Note: the PDK is modified. The flow below ran on IHP SG13G2 with a modified .lib file, in which the cells' delays, pin capacitances and power were randomly rescaled. The results are therefore not those of the original IHP SG13G2. The other PDK files (.lef, .gds, wire RC) are unchanged.

--- src/rtl/axi_pkg.sv ---
// Shared definitions for the AXI receive-side blocks: default geometry and
// pointer-width helper used to size FIFO addresses.
package axi_pkg;

    localparam int RX_WIDTH_DEF = 8;
    localparam int RX_DEPTH_DEF = 4;
    localparam int RX_AFULL_DEF = 3;

    function automatic int ptr_w(input int depth);
        return $clog2(depth);
    endfunction

endpackage

--- src/rtl/rx_fifo_mem.sv ---
// DEPTH x WIDTH register array: synchronous write, asynchronous read.
// The array holds no reset; occupancy is tracked by the owner of the pointers.
module rx_fifo_mem #(
    parameter int WIDTH = 9,
    parameter int DEPTH = 4,
    parameter int AW    = 2
) (
    input  logic             clk,
    input  logic             we,
    input  logic [AW-1:0]    waddr,
    input  logic [WIDTH-1:0] wdata,
    input  logic [AW-1:0]    raddr,
    output logic [WIDTH-1:0] rdata
);

    logic [WIDTH-1:0] mem_q [DEPTH];

    always_ff @(posedge clk) begin
        if (we) begin
            mem_q[waddr] <= wdata;
        end
    end

    assign rdata = mem_q[raddr];

endmodule

--- src/rtl/axi_rx_fifo_channel.sv ---
// Buffered receive side of one AXI channel: VALID/READY beats go into a small
// FIFO and are presented first-word-fall-through to the upper module.
module axi_rx_fifo_channel
    import axi_pkg::*;
#(
    parameter int WIDTH    = RX_WIDTH_DEF,
    parameter int DEPTH    = RX_DEPTH_DEF,
    parameter int AFULL_TH = RX_AFULL_DEF
) (
    input  logic                       ACLK,
    input  logic                       ARESET,
    input  logic                       VALID,
    output logic                       READY,
    input  logic [WIDTH-1:0]           xDATA,
    input  logic                       xLAST,
    output logic [WIDTH-1:0]           rx_data,
    output logic                       rx_last,
    output logic                       rx_new_data,
    input  logic                       rx_pop,
    output logic [$clog2(DEPTH):0]     rx_count,
    output logic                       rx_almost_full
);

    localparam int AW = ptr_w(DEPTH);
    localparam int CW = AW + 1;

    typedef struct packed {
        logic             last;
        logic [WIDTH-1:0] data;
    } rx_beat_t;

    logic [AW-1:0] wr_ptr_q, wr_ptr_d;
    logic [AW-1:0] rd_ptr_q, rd_ptr_d;
    logic [CW-1:0] count_q,  count_d;
    logic          ready_q,  ready_d;
    logic          push, pop;
    rx_beat_t      wbeat, rbeat;

    always_comb begin
        push     = VALID & ready_q;
        pop      = rx_pop & (count_q != '0);
        wr_ptr_d = wr_ptr_q;
        rd_ptr_d = rd_ptr_q;
        count_d  = count_q;
        if (push) begin
            wr_ptr_d = wr_ptr_q + AW'(1);
        end
        if (pop) begin
            rd_ptr_d = rd_ptr_q + AW'(1);
        end
        case ({push, pop})
            2'b10:   count_d = count_q + CW'(1);
            2'b01:   count_d = count_q - CW'(1);
            default: count_d = count_q;
        endcase
        // READY is a function of next occupancy only, so it never combinationally follows VALID.
        ready_d = (count_d < CW'(DEPTH));
    end

    always_ff @(posedge ACLK or posedge ARESET) begin
        if (ARESET) begin
            wr_ptr_q <= '0;
            rd_ptr_q <= '0;
            count_q  <= '0;
            ready_q  <= 1'b0;
        end else begin
            wr_ptr_q <= wr_ptr_d;
            rd_ptr_q <= rd_ptr_d;
            count_q  <= count_d;
            ready_q  <= ready_d;
        end
    end

    assign wbeat = {xLAST, xDATA};

    rx_fifo_mem #(
        .WIDTH (WIDTH + 1),
        .DEPTH (DEPTH),
        .AW    (AW)
    ) u_mem (
        .clk   (ACLK),
        .we    (push),
        .waddr (wr_ptr_q),
        .wdata (wbeat),
        .raddr (rd_ptr_q),
        .rdata (rbeat)
    );

    assign READY          = ready_q;
    assign rx_data        = rbeat.data;
    assign rx_last        = rbeat.last;
    assign rx_new_data    = (count_q != '0);
    assign rx_count       = count_q;
    assign rx_almost_full = (count_q >= CW'(AFULL_TH));

endmodule

--- config.mk ---
export PLATFORM = ihp-sg13g2
export DESIGN_NAME = axi_rx_fifo_channel
export DESIGN_NICKNAME = d
export VERILOG_FILES = /design/src/rtl/axi_pkg.sv /design/src/rtl/rx_fifo_mem.sv /design/src/rtl/axi_rx_fifo_channel.sv
export SDC_FILE = /design/constraint.sdc
export NUM_CORES = 1
export LEC_CHECK = 0
export CORE_ASPECT_RATIO = 1.5
export CORE_UTILIZATION = 33
export DETAILED_ROUTE_END_ITERATION = 16
export DONT_BUFFER_PORTS = 1
export HOLD_SLACK_MARGIN = 0.1
export LIB_FILES = /design/modified/sg13g2_stdcell_typ_1p20V_25C.lib
export PLACE_DENSITY = 0.49
export SETUP_SLACK_MARGIN = 0.05
export SLEW_MARGIN = 40
export SYNTH_ARGS = -nofsm -noshare
export SYNTH_HDL_FRONTEND = slang
export SYNTH_SLANG_ARGS = --single-unit
export TNS_END_PERCENT = 100
--- constraint.sdc ---
create_clock -name ACLK -period 1.7 [get_ports ACLK]
set_input_delay 0.085 -clock ACLK [delete_from_list [all_inputs] [get_ports ACLK]]
set_output_delay 0.085 -clock ACLK [all_outputs]
set_load 0.01 [all_outputs]
--- ihp-sg13g2_excerpts/config.mk ---
# Some lines of ihp-sg13g2/config.mk
# A value set with ?= is a default, which the design's own settings replace.
export DONT_USE_CELLS += \
sg13g2_lgcp_1 \
sg13g2_sighold \
sg13g2_slgcp_1 \
sg13g2_dfrbp_2
export CORE_MARGIN ?= 17.5
export PLACE_DENSITY ?= 0.65
export MIN_ROUTING_LAYER    ?= Metal2
export MAX_ROUTING_LAYER    ?= Metal5
--- ihp-sg13g2_excerpts/tech.lef ---
# Some lines of ihp-sg13g2/lef/sg13g2_tech.lef
LAYER Metal1
  TYPE ROUTING ;
  DIRECTION HORIZONTAL ;
  PITCH 0.42 ;
  WIDTH 0.16 ;
END Metal1
LAYER Metal2
  TYPE ROUTING ;
  DIRECTION VERTICAL ;
  PITCH 0.48 ;
  WIDTH 0.20 ;
END Metal2
LAYER Metal3
  TYPE ROUTING ;
  DIRECTION HORIZONTAL ;
  PITCH 0.42 ;
  WIDTH 0.20 ;
END Metal3
LAYER Metal4
  TYPE ROUTING ;
  DIRECTION VERTICAL ;
  PITCH 0.48 ;
  WIDTH 0.20 ;
END Metal4
LAYER Metal5
  TYPE ROUTING ;
  DIRECTION HORIZONTAL ;
  PITCH 0.42 ;
  WIDTH 0.20 ;
END Metal5
# Some lines of ihp-sg13g2/lef/sg13g2_stdcell.lef
SITE CoreSite
  CLASS CORE ;
  SIZE 0.48 BY 3.78 ;
END CoreSite
--- ihp-sg13g2_excerpts/setRC.tcl ---
# Some lines of ihp-sg13g2/setRC.tcl
# kohm/um and pF/um, for estimates until the routed wires are extracted.
set_layer_rc -layer Metal2 -resistance 2.53519E-03 -capacitance 1.69121E-04
set_layer_rc -layer Metal3 -resistance 1.54329E-03 -capacitance 1.82832E-04
set_layer_rc -layer Metal4 -resistance 6.31424E-04 -capacitance 1.66454E-04
set_layer_rc -layer Metal5 -resistance 6.84051E-04 -capacitance 8.57431E-05
set_wire_rc -signal -resistance 2.07259E-03 -capacitance 1.73072E-04
set_wire_rc -clock -resistance 2.48603E-03 -capacitance 1.44812E-04
--- ihp-sg13g2_excerpts/modified/cells.lib ---
/* modified .lib (not the original values) */
/* An excerpt, not the whole library; the values are the modified ones that the flow read. It holds,
   for a selection of cell families, the type with the most total area after synthesis (run 1). Some
   cells of the worst setup path after synthesis (run 1) are included. Some of that path's arcs have
   their delay table, with only the index points near the path's slews and loads. Of an arc's
   conditions, only those that set its delay on the path are kept. Further tables are examples, with
   their first few index points only. Other cells, attributes and tables are omitted. */
/* /design/modified/sg13g2_stdcell_typ_1p20V_25C.lib (modified) */
library (sg13g2_stdcell_typ_1p20V_25C) {
  delay_model : table_lookup;
  capacitive_load_unit (1,pf);
  leakage_power_unit : "1pW";
  time_unit : "1ns";
  voltage_unit : "1V";
  nom_voltage : 1.2;
  power_lut_template (POWER_7x7ds1) {
    variable_1 : input_transition_time;
    variable_2 : total_output_net_capacitance;
  }
  lu_table_template (TIMING_DELAY_7x7ds1) {
    variable_1 : input_net_transition;
    variable_2 : total_output_net_capacitance;
  }
  power_lut_template (passive_POWER_7x1ds1) {
    variable_1 : input_transition_time;
  }
  cell (sg13g2_a21oi_1) {
    area : 9.072;
    cell_leakage_power : 42.3565;
    pin (Y) {
      direction : "output";
      function : "!((A1*A2)+B1)";
      timing () {
        related_pin : "A1";
        timing_sense : negative_unate;
        timing_type : combinational;
        cell_rise (TIMING_DELAY_7x7ds1) {
          index_1 ("0.0186, 0.0966, 0.174");
          index_2 ("0.001, 0.0234");
          values ( \
            "0.032368, 0.123305", \
            "0.050127, 0.145702", \
            "0.0598483, 0.164532" \
          );
        }
      }
    }
    pin (A1) {
      direction : "input";
      capacitance : 0.00337559;
    }
    pin (A2) {
      direction : "input";
      capacitance : 0.00341543;
    }
    pin (B1) {
      direction : "input";
      capacitance : 0.00322368;
    }
  }
  cell (sg13g2_buf_8) {
    area : 23.5872;
    cell_leakage_power : 242.441;
    pin (X) {
      direction : "output";
      function : "A";
      timing () {
        related_pin : "A";
        timing_sense : positive_unate;
        timing_type : combinational;
        cell_rise (TIMING_DELAY_7x7ds1) {
          index_1 ("0.0186, 0.0966");
          index_2 ("0.001, 0.1872");
          values ( \
            "0.0631336, 0.145443", \
            "0.105857, 0.189495" \
          );
        }
      }
      internal_power () {
        related_pin : "A";
        rise_power (POWER_7x7ds1) {
          index_1 ("0.0186, 0.0966, 0.174");
          index_2 ("0.001, 0.1872");
          values ( \
            "0.0191911, 0.021386", \
            "0.0188131, 0.0203318", \
            "0.0190493, 0.020014" \
          );
        }
      }
    }
    pin (A) {
      direction : "input";
      capacitance : 0.00805183;
    }
  }
  cell (sg13g2_dfrbpq_1) {
    area : 48.9888;
    cell_leakage_power : 280.784;
    pin (Q) {
      direction : "output";
      function : "IQ";
      timing () {
        related_pin : "CLK";
        timing_sense : non_unate;
        timing_type : rising_edge;
        cell_rise (TIMING_DELAY_7x7ds1) {
          index_1 ("0.0186, 0.0966, 0.174");
          index_2 ("0.001, 0.0234");
          values ( \
            "0.121923, 0.172814", \
            "0.151229, 0.202568", \
            "0.171251, 0.222495" \
          );
        }
      }
    }
    pin (CLK) {
      direction : "input";
      capacitance : 0.00252041;
      internal_power () {
        rise_power (passive_POWER_7x1ds1) {
          index_1 ("0.0186, 0.0966");
          values ( \
            "0.00784323, 0.00756895" \
          );
        }
      }
    }
    pin (D) {
      direction : "input";
      capacitance : 0.00129185;
    }
    pin (RESET_B) {
      direction : "input";
      capacitance : 0.00462886;
    }
    ff (IQ,IQN) {
      clear : "RESET_B'";
      clocked_on : "CLK";
      next_state : "D";
    }
  }
  cell (sg13g2_inv_1) {
    area : 5.4432;
    cell_leakage_power : 23.3112;
    pin (Y) {
      direction : "output";
      function : "!(A)";
      timing () {
        related_pin : "A";
        timing_sense : negative_unate;
        timing_type : combinational;
        cell_rise (TIMING_DELAY_7x7ds1) {
          index_1 ("0.0186, 0.0966, 0.174");
          index_2 ("0.001, 0.0234");
          values ( \
            "0.0150122, 0.0619747", \
            "0.0290784, 0.0929867", \
            "0.0361053, 0.117552" \
          );
        }
      }
    }
    pin (A) {
      direction : "input";
      capacitance : 0.00332624;
    }
  }
  cell (sg13g2_mux2_1) {
    area : 18.144;
    cell_leakage_power : 177.364;
    pin (X) {
      direction : "output";
      function : "(!S*A0)+(S*A1)";
      timing () {
        related_pin : "S";
        timing_sense : negative_unate;
        timing_type : combinational;
        when : "(A0 * !A1)";
        cell_fall (TIMING_DELAY_7x7ds1) {
          index_1 ("0.0186, 0.0966");
          index_2 ("0.001, 0.0234, 0.039");
          values ( \
            "0.113658, 0.167841, 0.197465", \
            "0.141033, 0.195158, 0.224882" \
          );
        }
      }
      internal_power () {
        related_pin : "S";
        rise_power (POWER_7x7ds1) {
          index_1 ("0.0186, 0.0966");
          index_2 ("0.001, 0.0234");
          values ( \
            "0.00771525, 0.00803876", \
            "0.00763762, 0.00794472" \
          );
        }
      }
    }
    pin (A0) {
      direction : "input";
      capacitance : 0.00322544;
    }
    pin (A1) {
      direction : "input";
      capacitance : 0.00334615;
    }
    pin (S) {
      direction : "input";
      capacitance : 0.00585836;
    }
  }
  cell (sg13g2_nand2_2) {
    area : 10.8864;
    pin (Y) {
      direction : "output";
      function : "!(A*B)";
      timing () {
        related_pin : "B";
        timing_sense : negative_unate;
        timing_type : combinational;
        cell_fall (TIMING_DELAY_7x7ds1) {
          index_1 ("0.0186, 0.0966");
          index_2 ("0.001, 0.0468, 0.078");
          values ( \
            "0.0207947, 0.0825747, 0.1238", \
            "0.0355604, 0.105495, 0.147164" \
          );
        }
      }
    }
    pin (A) {
      direction : "input";
      capacitance : 0.00486471;
    }
    pin (B) {
      direction : "input";
      capacitance : 0.00497042;
    }
  }
  cell (sg13g2_nand2b_1) {
    area : 9.072;
    cell_leakage_power : 66.8814;
    pin (Y) {
      direction : "output";
      function : "!(!A_N*B)";
    }
    pin (A_N) {
      direction : "input";
      capacitance : 0.0019507;
    }
    pin (B) {
      direction : "input";
      capacitance : 0.00263207;
    }
  }
  cell (sg13g2_nor3_2) {
    area : 16.3296;
    cell_leakage_power : 115.14;
    pin (Y) {
      direction : "output";
      function : "!(A+B+C)";
      timing () {
        related_pin : "C";
        timing_sense : negative_unate;
        timing_type : combinational;
        cell_rise (TIMING_DELAY_7x7ds1) {
          index_1 ("0.0186, 0.0966");
          index_2 ("0.001, 0.0468");
          values ( \
            "0.0402792, 0.220568", \
            "0.0604888, 0.24607" \
          );
        }
      }
    }
    pin (A) {
      direction : "input";
      capacitance : 0.00604767;
    }
    pin (B) {
      direction : "input";
      capacitance : 0.00603939;
    }
    pin (C) {
      direction : "input";
      capacitance : 0.00585044;
    }
  }
  cell (sg13g2_o21ai_1) {
    area : 9.072;
    cell_leakage_power : 73.4512;
    pin (Y) {
      direction : "output";
      function : "!((A1+A2)*B1)";
      timing () {
        related_pin : "A1";
        timing_sense : negative_unate;
        timing_type : combinational;
        cell_rise (TIMING_DELAY_7x7ds1) {
          index_1 ("0.0186, 0.0966, 0.174");
          index_2 ("0.001, 0.0234, 0.039");
          values ( \
            "0.0401049, 0.134176, 0.19859", \
            "0.057209, 0.153619, 0.218203", \
            "0.0683304, 0.170259, 0.235079" \
          );
        }
      }
    }
    pin (A1) {
      direction : "input";
      capacitance : 0.00273096;
    }
    pin (A2) {
      direction : "input";
      capacitance : 0.00270589;
    }
    pin (B1) {
      direction : "input";
      capacitance : 0.0025998;
    }
  }
  cell (sg13g2_or2_2) {
    area : 10.8864;
    cell_leakage_power : 79.0159;
    pin (X) {
      direction : "output";
      function : "(A+B)";
      timing () {
        related_pin : "A";
        timing_sense : positive_unate;
        timing_type : combinational;
        cell_rise (TIMING_DELAY_7x7ds1) {
          index_1 ("0.0186, 0.0966");
          index_2 ("0.001, 0.0468, 0.078");
          values ( \
            "0.0392807, 0.0815303, 0.107286", \
            "0.063792, 0.106495, 0.132241" \
          );
        }
      }
    }
    pin (A) {
      direction : "input";
      capacitance : 0.00267714;
    }
    pin (B) {
      direction : "input";
      capacitance : 0.00248916;
    }
  }
  cell (sg13g2_tiehi) {
    area : 7.2576;
    cell_leakage_power : 26.7104;
    pin (L_HI) {
      direction : "output";
      function : "1";
    }
  }
  cell (sg13g2_xnor2_1) {
    area : 14.5152;
    cell_leakage_power : 83.7498;
    pin (Y) {
      direction : "output";
      function : "!(A^B)";
      timing () {
        related_pin : "A";
        timing_sense : non_unate;
        timing_type : combinational;
        cell_rise (TIMING_DELAY_7x7ds1) {
          index_1 ("0.0186, 0.0966");
          index_2 ("0.001, 0.0234");
          values ( \
            "0.0435169, 0.149132", \
            "0.0655502, 0.174866" \
          );
        }
      }
    }
    pin (A) {
      direction : "input";
      capacitance : 0.0069148;
    }
    pin (B) {
      direction : "input";
      capacitance : 0.00625862;
    }
  }
}
Results with the modified .lib:
Word level (Yosys, flattened, before mapping). Memories as Yosys holds them, arrays and structs flattened. Index checks and enable logic that the tools add are counted.

Register bits after elaboration: 8. Bits in writable memories: 36. Input port bits: 13. Output and inout bits: 15. Word-level logic and storage cells: 19. Memories: 1.

Memory list: u_mem.mem_q (words 4, bits a word 9, read ports 1, clocked after Yosys merged registers in 0, write ports 1, line rx_fifo_mem.sv:16) `logic [WIDTH-1:0] mem_q [DEPTH];`.

Add/sub/neg operators: 4. Order comparisons: 2. Equality and inequality tests: 2. Mux-type cells: 3. Bitwise operators: 2. Reductions and logical operators: 1.

Operators by type and width (number): 3-bit one-hot mux with 2 select lines (1); 2-bit by 1-bit adder with 2-bit output (second input constant) (2); 3-bit by 1-bit adder with 3-bit output (second input constant) (1); 3-bit by 2-bit >= comparator with 1-bit output (second input constant) (1); 3-bit less-than comparator (second input constant) (1); 3-bit nonzero test (1); 3-bit by 1-bit subtractor with 3-bit output (second input constant) (1); 1-bit bitwise AND (2); 2-bit by 1-bit equality test with 1-bit output (second input constant) (1); 2-bit equality test (second input constant) (1); 1-bit 2-to-1 mux (2).

Logic depth before layout (Yosys ltp). Gate-level depths: netlist (run 1).

Word-level depth: 5. Depth in mapped cells: 4.

Hierarchy. Synthesis (run 1) repeated with hierarchy kept, for this count alone.

Cells, all modules: 131. Area total of the unflattened synthesis: 3641.5 um2.

By module, submodules not included: rx_fifo_mem (times used 1, cells an instance 94, area an instance 2953.8 um2, seq. area each 1763.6 um2); axi_rx_fifo_channel (times used 1, cells an instance 37, area an instance 687.6 um2, seq. area each 391.9 um2).

Worst setup path before layout (run 1). OpenSTA, ideal clock, no wires.

Kind: reg-to-reg. Start: register ready_q (netlist: READY). End: memory u_mem.mem_q[0][0]. Setup time: 0.093 ns. Data arrival time: 0.556 ns. Data required time: 1.607 ns. Path slack: 1.051 ns. Cell stages (with the launch flop): 5. Buffers on the path: 1. Path through: dfrbpq_1 nand2_2 nor3_2 buf_8 mux2_1.

Longest elaborated chain between the ends: 3.

RTL lines: start: declaration (line axi_rx_fifo_channel.sv:35) `logic ready_q, ready_d;`; start signal: assignment (line axi_rx_fifo_channel.sv:70) `ready_q <= ready_d;`; 1-bit bitwise AND (line axi_rx_fifo_channel.sv:40) `push = VALID & ready_q;`; 1-bit 2-to-1 mux (line rx_fifo_mem.sv:19) `if (we) begin`; 1-bit 2-to-1 mux (not written as such) (line rx_fifo_mem.sv:20) `mem_q[waddr] <= wdata;`; end: declaration (line rx_fifo_mem.sv:16).

Every way passes these cells.

Worst setup path after layout (run 1).
Start: register rd_ptr_q[0]. End: output rx_data[1].

Longest elaborated chain between the ends: 1.

RTL lines: start: declaration (line axi_rx_fifo_channel.sv:33) `logic [AW-1:0] rd_ptr_q, rd_ptr_d;`; start signal: assignment (line axi_rx_fifo_channel.sv:68) `rd_ptr_q <= rd_ptr_d;`; memory 4 x 9 bit; end: declaration (line axi_rx_fifo_channel.sv:16) `output logic [WIDTH-1:0] rx_data,`.

Every way passes these cells.

Use of the excerpt's cells after synthesis (run 1).
Cells by type: dfrbpq_1 (number 44, total area 2155.5 um2); mux2_1 (number 37, total area 671.3 um2); buf_8 (number 4, total area 94.3 um2); xnor2_1 (number 5, total area 72.6 um2); nand2b_1 (number 5, total area 45.4 um2); nor3_2 (number 2, total area 32.7 um2); a21oi_1 (number 2, total area 18.1 um2); o21ai_1 (number 2, total area 18.1 um2); inv_1 (number 2, total area 10.9 um2); nand2_2 (number 1, total area 10.9 um2); or2_2 (number 1, total area 10.9 um2); tiehi (number 1, total area 7.3 um2); other types (10) (number 22, total area 499.0 um2); all cells (number 128, total area 3646.9 um2).

Cell delays on the worst setup path before layout (run 1). OpenSTA, ideal clock, no wires.

Kind: reg-to-reg. Launch clock arrival: 0.0000 ns.

Arc by arc: dfrbpq_1 (timing arc CLK->Q, edges rise->rise, slew at the input 0.0000 ns, load capacitance 0.0179 pF, arc delay 0.1532 ns, output arrival 0.1532 ns); nand2_2 (timing arc B->Y, edges rise->fall, slew at the input 0.0639 ns, load capacitance 0.0326 pF, arc delay 0.0752 ns, output arrival 0.2284 ns); nor3_2 (timing arc C->Y, edges fall->rise, slew at the input 0.0671 ns, load capacitance 0.0082 pF, arc delay 0.0816 ns, output arrival 0.3100 ns); buf_8 (timing arc A->X, edges rise->rise, slew at the input 0.0817 ns, load capacitance 0.0532 pF, arc delay 0.1211 ns, output arrival 0.4311 ns); mux2_1 (timing arc S->X, edges rise->fall, slew at the input 0.0475 ns, load capacitance 0.0013 pF, arc delay 0.1245 ns, output arrival 0.5556 ns).

Data arrival time: 0.5556 ns. Data required time: 1.6068 ns. Path slack: 1.0511 ns.

Results with the modified .lib:
==> reports/summary.txt, run 1 <==
Synth top area cells: dfrbpq_1, mux2_1, mux4_1, buf_8, xnor2_1
Post-DP HPWL: 4240 um
PostCTS Resize Cnt: 0
Routed vias/inst: 5.93
Area grow syn2layout: 14.5%
H-tree levels: 3
I/O pins: 28
Core Rows: 33
First-pass GRT wire length: 8810 um
Final Hold Viols: 0
Total Die Area: 0.0198 mm2
DR vias: 1121
NumNets Final: 200
Reg2reg end: u_mem.mem_q[2][3]
Slew of the pin with the lowest slew margin: 273 ps
Synthesized cell area: 0.00365 mm2
Number of DRC markers in iteration 0: 44
Clock Pin Slew Worst Setup and Hold Paths: 50 ps
Setup CP Type: flop to output pin
Max Slew Vio Count: 0
Worst reg2reg startpoint: READY
Clock buffer count from CTS: 9
Vias in the first global route: 1230
Final hold slack: 254 ps
Delay-heaviest family, CP: flip-flops
Initial Utilization: 34.2%
Fill cells: 651
ANT cells: 0
CP Max Fanout: 7
Die outline width: 121 um
Synth warn: 1
Min Clock Period, post-route: 1180 ps
Fraction of layout cells with a size suffix above 1: 10.1%
FF/Latch Area: 0.00216 mm2
Layout Cells excl Fill: 189
Startpoint Class: flop
Syn Area/Cell: 28.5 um2
Placed insts: 163
Post-route setup slack: 516 ps
Most frequent cells in the layout: dfrbpq_1, mux2_1, tiehi
Status: completed
Skew final: 3.05 ps
Post-Route WL: 5710 um
Area after DPL: 0.00380 mm2
Initial antenna violation count: 0
Leak: 201 nW
DR WL/cell: 30.2 um
WP depth: 2
Largest area contributor in the netlist: dfrbpq_1
Mapped Cells: 128
Total track usage: 4.45%
Area share of the largest cell type after synthesis: 59.1%
Worst vdd ir: 0.00549 V
Drc violations: 0
CP endpoint kind: output pin
Placement Setup Slack: 647 ps
Core area: 0.0107 mm2
GPL Wtd Cong: 0.530
GRT Residual Overflow: 0
CP Cell Sequence: buf_2 > mux4_1
Slowest stage delay, CP: 300 ps
Worst Path Arrival: 1100 ps
Yosys cell types: 22
Fin area: 0.00418 mm2
Hold EP: u_mem.mem_q[0][7]
Tap cells: 0
DRT antenna net count: 0
Total Power: 3.01 mW
Clock root cell: buf_4
Total area of multi-input combinational cells: 0.00132 mm2
Fin crit share: 69.6%
Reg2reg path depth: 4
WHS Path Cells: 1
WP data required: 1620 ps
Worst Path Buf+Inv: 1
Post-synthesis sequential area ratio: 59.1%
Min-delay src: u_mem.mem_q[0][7]
Max Cap Viol: 0
Die height: 164 um
Fmax: 0.845 GHz
Clock sinks: 44
Commonest non-fill, non-tap cell in the layout: dfrbpq_1
Pins over their fanout limit: 0
Synthesis-stage register bit count: 44
Final Util: 39.2%
Largest net degree at the start of global routing: 9
TritonCTS clock tree: done
Top FF cell, synth: dfrbpq_1
First-pass iteration count of the detailed router: 4
PortBufs: 0
Final setup vio count: 0
Pwr per Cell Area: 720 mW/mm2
Type of the tightest min-delay check: flop to flop
Slew margin rel.: 89.1%
Max clock buf depth: 2
RSZ-0062 raised after global routing: false
Final setup TNS: 0 ps
CP max stage cell: dfrbpq_1
Worst-Skew Late Latency: 270 ps
R2R Setup Slk: 650 ps
routing by layer:
| layer | track usage [%] | vias up | wire, um |
|---|---|---|---|
| Metal1 | - | 590 | - |
| Metal2 | 11.4 | 525 | 3190 |
| Metal3 | 6.90 | 6 | 2500 |
| Metal4 | 0 | 0 | 23 |
| Metal5 | 0 | - | 0 |
worst register-to-register path, delay by kind of cell, from the launching register on:
kind                   cells  stage delay [ps]
and+or+nand+nor            2              330
buffers and inverters      1              280
DFF                        1              190
muxes                      1              170
cells in the mapped netlist (all sizes together) (3+ instances only):
cell type   n
buf         6
xnor2       5
mux4        9
nand2b      5
nor2        3
dfrbpq     44
nand2       3
mux2       37
state kept, by name, summed over array words and instances, names as in the netlist:
signal,flops
READY,1
rd_ptr_q,2
rx_count,3
u_mem.mem_q,36
wr_ptr_q,2
worst max-delay path by stage:
stage | from | endpoint | slack [ps]
2_1_floorplan | READY | u_mem.mem_q[0][0] | 1050
5_1_grt | rd_ptr_q[0] | rx_data[7] | 410
4_1_cts | rd_ptr_q[0] | rx_data[1] | 470
3_5_place_dp | READY | u_mem.mem_q[0][3] | 650
3_3_place_gp | READY | u_mem.mem_q[0][3] | 630
6_report | rd_ptr_q[0] | rx_data[1] | 520
logic make-up (layout without fill, tap and decap cells):
group	count (synthesis)	in the layout	synth area share, %
AO/OA/AOI/OAI	5	5	1.34
other	1	36	0.199
multiplexers	46	46	27.8
flip-flops	44	44	59.1
AND/OR/NAND/NOR	19	19	5.17
buffers and inverters	8	34	4.38
XOR/XNOR	5	5	1.99
report_power, final:
| group | switching (mW) | internal (mW) |
|---|---|---|
| Combinational | 0.381 | 0.531 |
| Sequential | 0.266 | 1.49 |
| Clock | 0.219 | 0.124 |
final cells by class:
class,instances,area share (%)
tie cells,36,6.26
inverters,2,0.261
flip-flops and latches,44,51.6
multi-input cells,75,31.7
clock buffers,13,4.00
repair buffers,19,6.17
what timing repair did:
item	CTS	global route
setup buffers	0	0
hold buffers	13	0
endpoints found under the hold margin	52	0
(Power assumes the default switching activity.)
==> run 2: changes to the inputs <==
Settings changed: PLACE_DENSITY 0.49 to 0.51.
Clock period 1.7 ns to 1 ns, I/O delays scaled along.
Results with the modified .lib:
==> reports/summary.txt, run 2 (same netlist as run 1, synthesis figures left out) <==
Status: completed (unchanged)
Slew of the pin with the lowest slew margin: 161 ps (was 273 ps)
Area grow syn2layout: 16.6% (was 14.5%)
Critical path launch point: rd_ptr_q[0] (unchanged)
Most frequent cells in the layout: dfrbpq_1, mux2_1, tiehi (unchanged)
First-pass iteration count of the detailed router: 4 (unchanged)
Leak: 200 nW (was 201 nW)
Core area: 0.0107 mm2 (unchanged)
Clock buffer count from CTS: 9 (unchanged)
Vias in the first global route: 1226 (was 1230)
Post-Route WL: 5870 um (was 5710 um)
Final hold slack: 253 ps (was 254 ps)
Total track usage: 4.45% (unchanged)
Worst vdd ir: 0.0127 V (was 0.00549 V)
Layout Cells excl Fill: 191 (was 189)
Fin crit share: 89.5%
Final Hold Viols: 0 (unchanged)
Placement Setup Slack: 195 ps (was 647 ps)
CP max stage cell: mux4_1 (was dfrbpq_1)
Post-route setup slack: 105 ps (was 516 ps)
Drc violations: 0 (unchanged)
Type of the tightest min-delay check: flop to flop (unchanged)
Die outline width: 121 um (unchanged)
WP data required: 950 ps (was 1620 ps)
Skew final: 5.66 ps (was 3.05 ps)
GRT Residual Overflow: 0 (unchanged)
CP endpoint kind: output pin (unchanged)
Routed vias/inst: 5.87 (was 5.93)
Fill cells: 637 (was 651)
Setup CP Type: flop to output pin (unchanged)
Min Clock Period, post-route: 895 ps
GPL Wtd Cong: 0.520 (was 0.530)
Max FFs per register: 36 (unchanged)
Total area of multi-input combinational cells: 0.00132 mm2 (unchanged)
Worst Path Buf+Inv: 1 (unchanged)
Number of DRC markers in iteration 0: 58 (was 44)
DR vias: 1121 (unchanged)
Worst Path Arrival: 850 ps (was 1100 ps)
Post-CTS Setup Bufs: 0 (unchanged)
FF/Latch Area: 0.00216 mm2 (about the same)
Most flops, register: u_mem.mem_q (unchanged)
Die height: 164 um (unchanged)
CP Cell Sequence: buf_8 > mux4_1 (was buf_2 > mux4_1)
Largest net degree at the start of global routing: 9 (unchanged)
Total Power: 5.20 mW (was 3.01 mW)
Tap cells: 0 (unchanged)
Clock Pin Slew Worst Setup and Hold Paths: 50 ps (about the same)
CP Max Fanout: 5 (was 7)
Worst reg2reg startpoint: wr_ptr_q[0] (was READY)
Clock sinks: 44 (unchanged)
TritonCTS clock tree: done (unchanged)
Total Die Area: 0.0198 mm2 (unchanged)
Fraction of layout cells with a size suffix above 1: 13.6% (was 10.1%)
Initial Utilization: 34.2% (unchanged)
Max Slew Vio Count: 0 (unchanged)
DRT antenna net count: 0 (unchanged)
DR WL/cell: 30.7 um (was 30.2 um)
Final setup vio count: 0 (unchanged)
Max Cap Viol: 0 (unchanged)
Clock root cell: buf_4 (unchanged)
Slowest stage delay, CP: 240 ps (was 300 ps)
Fmax: 1.12 GHz
NumNets Final: 202 (was 200)
Max clock buf depth: 2 (unchanged)
PortBufs: 0 (unchanged)
Core Rows: 33 (unchanged)
I/O pins: 28 (unchanged)
Delay-heaviest family, CP: multiplexers (was flip-flops)
RSZ-0062 raised after global routing: true (was false)
Pwr per Cell Area: 1220 mW/mm2 (was 720 mW/mm2)
Commonest non-fill, non-tap cell in the layout: dfrbpq_1 (unchanged)
Slew margin rel.: 93.6% (was 89.1%)
Pins over their fanout limit: 0 (unchanged)
H-tree levels: 3 (unchanged)
Initial antenna violation count: 0 (unchanged)
Min-delay src: u_mem.mem_q[1][1] (was u_mem.mem_q[0][7])
Startpoint Class: flop (unchanged)
Post-DP HPWL: 4300 um (was 4240 um)
First-pass GRT wire length: 9060 um (was 8810 um)
Final setup TNS: 0 ps (unchanged)
Placed insts: 166 (was 163)
Worst-Skew Late Latency: 260 ps (was 270 ps)
ANT cells: 0 (unchanged)
## run 2: cell count changes in the layout (fill, tap and decap cells not counted)
cell           before  now
dfrbpq_1           44   43
buf_8               0    4
buf_2               5    7
dlygate4sd3_1      13   12
dfrbpq_2            0    1
buf_1               5    2
## run 2: cell type report
type / instances / area share, %
Tie cell: 36 / 6.14
Sequential cell: 44 / 50.7
Timing Repair Buffer: 21 / 7.81
Clock buffer: 13 / 3.92
Multi-Input combinational cell: 75 / 31.1
Inverter: 2 / 0.256
## run 2: worst register-to-register path: cells and delay by family, from the launching register on
kind          cells  stage delay, ps
flops             1             190
buf+inv           1             130
simple gates      2             280
mux               1             120
## run 2: final timing paths
check | endpoint | slack, ps | cells past startpoint
worst max register to register | u_mem.mem_q[3][3] | 170 | 4
max in group asynchronous | rx_count[1] | 540 | 2
min in group asynchronous | rd_ptr_q[1] | 440 | 2
worst min register to register | u_mem.mem_q[1][1] | 250 | 1
worst min-delay path | u_mem.mem_q[1][1] | 250 | 1
worst max-delay path | rx_data[4] | 100 | 2
## run 2: metal layers
layer	vias to the layer above	share of wire, %	wire length [um]	track usage [%]
Metal5	-	0	0	0
Metal2	520	58	3390	11.4
Metal1	594	-	-	-
Metal4	0	0.19	11	0
Metal3	7	42	2470	6.85
## run 2: power by group
part / switching (mW) / internal (mW)
clock: 0.388 / 0.211
sequential: 0.441 / 2.53
combinational: 0.687 / 0.944
## run 2: through the flow
stage	util (%)	instance area, um2
floorplan	-	3900
global placement	36.2	3860
detailed placement	36.2	3860
CTS	39.8	4240
global route	39.9	4250
finish	39.9	4250
## run 2: repair_timing
item                                    in CTS  in global routing
hold endpoints to repair                    52                  0
hold buffers                                12                  0
resized for setup                            4                  1
endpoints found under the setup margin       9                  4
==> run 3: changes to the inputs <==
Settings changed: PLACE_DENSITY 0.51 to default, PLACE_DENSITY_LB_ADDON from default to 0.15.
Results with the modified .lib:
==> reports/summary.txt, run 3 (same netlist as run 1, synthesis figures left out) <==
PortBufs: 0 (unchanged)
CP Cell Sequence: buf_1 > mux4_1 (was buf_8 > mux4_1)
DRT antenna net count: 0 (unchanged)
Max Slew Vio Count: 0 (unchanged)
First-pass GRT wire length: 8900 um (was 9060 um)
Area grow syn2layout: 16.6% (about the same)
Core area: 0.0107 mm2 (unchanged)
Max clock buf depth: 2 (unchanged)
Tap cells: 0 (unchanged)
Largest net degree at the start of global routing: 9 (unchanged)
Routed vias/inst: 5.71 (was 5.87)
RSZ-0062 raised after global routing: true (unchanged)
WP data required: 950 ps (about the same)
NumNets Final: 203 (was 202)
Min Clock Period, post-route: 892 ps (was 895 ps)
Slew margin rel.: 91.6% (was 93.6%)
Vias in the first global route: 1241 (was 1226)
Clock buffer count from CTS: 9 (unchanged)
Clock sinks: 44 (unchanged)
Total track usage: 4.40% (was 4.45%)
CP endpoint kind: output pin (unchanged)
Final setup vio count: 0 (unchanged)
Metal4 wire length: 73 um (was 11 um)
Initial Utilization: 34.2% (unchanged)
Total Power: 5.16 mW (was 5.20 mW)
Routed Metal3 length: 2320 um (was 2470 um)
R2R Setup Slk: 150 ps (was 170 ps)
ANT cells: 0 (unchanged)
Final Hold Viols: 0 (unchanged)
DR WL/cell: 29.5 um (was 30.7 um)
CP Max Fanout: 6 (was 5)
Status: completed (unchanged)
Fmax: 1.12 GHz (about the same)
Slew of the pin with the lowest slew margin: 211 ps (was 161 ps)
Pwr per Cell Area: 1210 mW/mm2 (was 1220 mW/mm2)
Core Rows: 33 (unchanged)
Final setup TNS: 0 ps (unchanged)
Clock root cell: buf_4 (unchanged)
Worst Path Arrival: 840 ps (was 850 ps)
Post-route Metal2 wirelength: 3270 um (was 3390 um)
Post-DP HPWL: 4310 um (was 4300 um)
Worst vdd ir: 0.00439 V (was 0.0127 V)
Fin crit share: 89.2% (was 89.5%)
Drc violations: 0 (unchanged)
Fraction of layout cells with a size suffix above 1: 13.0% (was 13.6%)
H-tree levels: 3 (unchanged)
Leak: 200 nW (about the same)
Die height: 164 um (unchanged)
Type of the tightest min-delay check: flop to flop (unchanged)
Post-Route WL: 5670 um (was 5870 um)
Die outline width: 121 um (unchanged)
Most frequent cells in the layout: dfrbpq_1, mux2_1, tiehi (unchanged)
CP max stage cell: dfrbpq_2 (was mux4_1)
Pins over their fanout limit: 0 (unchanged)
Slowest stage delay, CP: 220 ps (was 240 ps)
Max Cap Viol: 0 (unchanged)
Max FFs per register: 36 (unchanged)
GRT Residual Overflow: 0 (unchanged)
Number of DRC markers in iteration 0: 44 (was 58)
GPL Wtd Cong: 0.519 (was 0.520)
First-pass iteration count of the detailed router: 4 (unchanged)
Commonest non-fill, non-tap cell in the layout: dfrbpq_1 (unchanged)
Worst-Skew Late Latency: 260 ps (about the same)
I/O pins: 28 (unchanged)
Clock Pin Slew Worst Setup and Hold Paths: 50 ps (about the same)
Most flops, register: u_mem.mem_q (unchanged)
Skew final: 1.48 ps (was 5.66 ps)
Initial antenna violation count: 0 (unchanged)
Startpoint Class: flop (unchanged)
Setup CP Type: flop to output pin (unchanged)
TritonCTS clock tree: done (unchanged)
Total Die Area: 0.0198 mm2 (unchanged)
DR vias: 1097 (was 1121)
run 3: per-layer routing:
metal   global-route usage (%)  up-vias  part of all wire [%]
Metal3                    6.59        7                    41
Metal4                       0        0                   1.3
Metal2                    11.5      491                    58
Metal1                       -      599                     -
Metal5                       0        -                     0
run 3: timing repair:
action	4_1_cts	5_1_grt
endpoints found under the hold margin	52	0
gates resized for setup	2	1
pin swaps	0	0
hold buffers	12	0
endpoints found under the setup margin	7	1
setup buffers	0	0
run 3: per-stage QoR:
step | hold WS, ps | instance area [um2] | util (%) | setup WS (ps) | instances
global route | 263 | 4250 | 39.9 | 48.7 | 192
finish | 252 | 4250 | 39.9 | 108 | 192
detailed placement | 141 | 3860 | 36.2 | 143 | 167
CTS | 256 | 4230 | 39.7 | 82.9 | 192
global placement | 139 | 3860 | 36.2 | 168 | 167
floorplan | 134 | 3900 | - | 351 | 163
run 3: critical path: cells and delay by family, from the launching register on:
| family | cells | cell delay (ps) |
|---|---|---|
| DFF | 1 | 220 |
| muxes | 1 | 220 |
| buffers and inverters | 1 | 140 |
run 3: worst paths after layout:
kind | startpoint | end | cells after the start
setup / recovery | rd_ptr_q[0] | rx_data[4] | 2
hold / removal | u_mem.mem_q[3][7] | u_mem.mem_q[3][7] | 1
setup reg to reg | READY | u_mem.mem_q[2][2] | 4
min in group asynchronous | ARESET | rx_count[2] | 2
max in group asynchronous | ARESET | rd_ptr_q[1] | 2
hold reg to reg | u_mem.mem_q[3][7] | u_mem.mem_q[3][7] | 1
run 3: report_power, final:
| part | total [mW] | internal (mW) | switching, mW |
|---|---|---|---|
| Combinational | 1.60 | 0.937 | 0.660 |
| Sequential | 2.99 | 2.53 | 0.459 |
| Clock | 0.571 | 0.211 | 0.360 |
run 3: area by class of cell:
class	instances	area, um2
Clock buffer	13	167
Inverter	2	10.9
Fill cell	642	6410
Sequential cell	44	2160
Multi-Input combinational cell	75	1320
Tie cell	36	261
Timing Repair Buffer	22	328
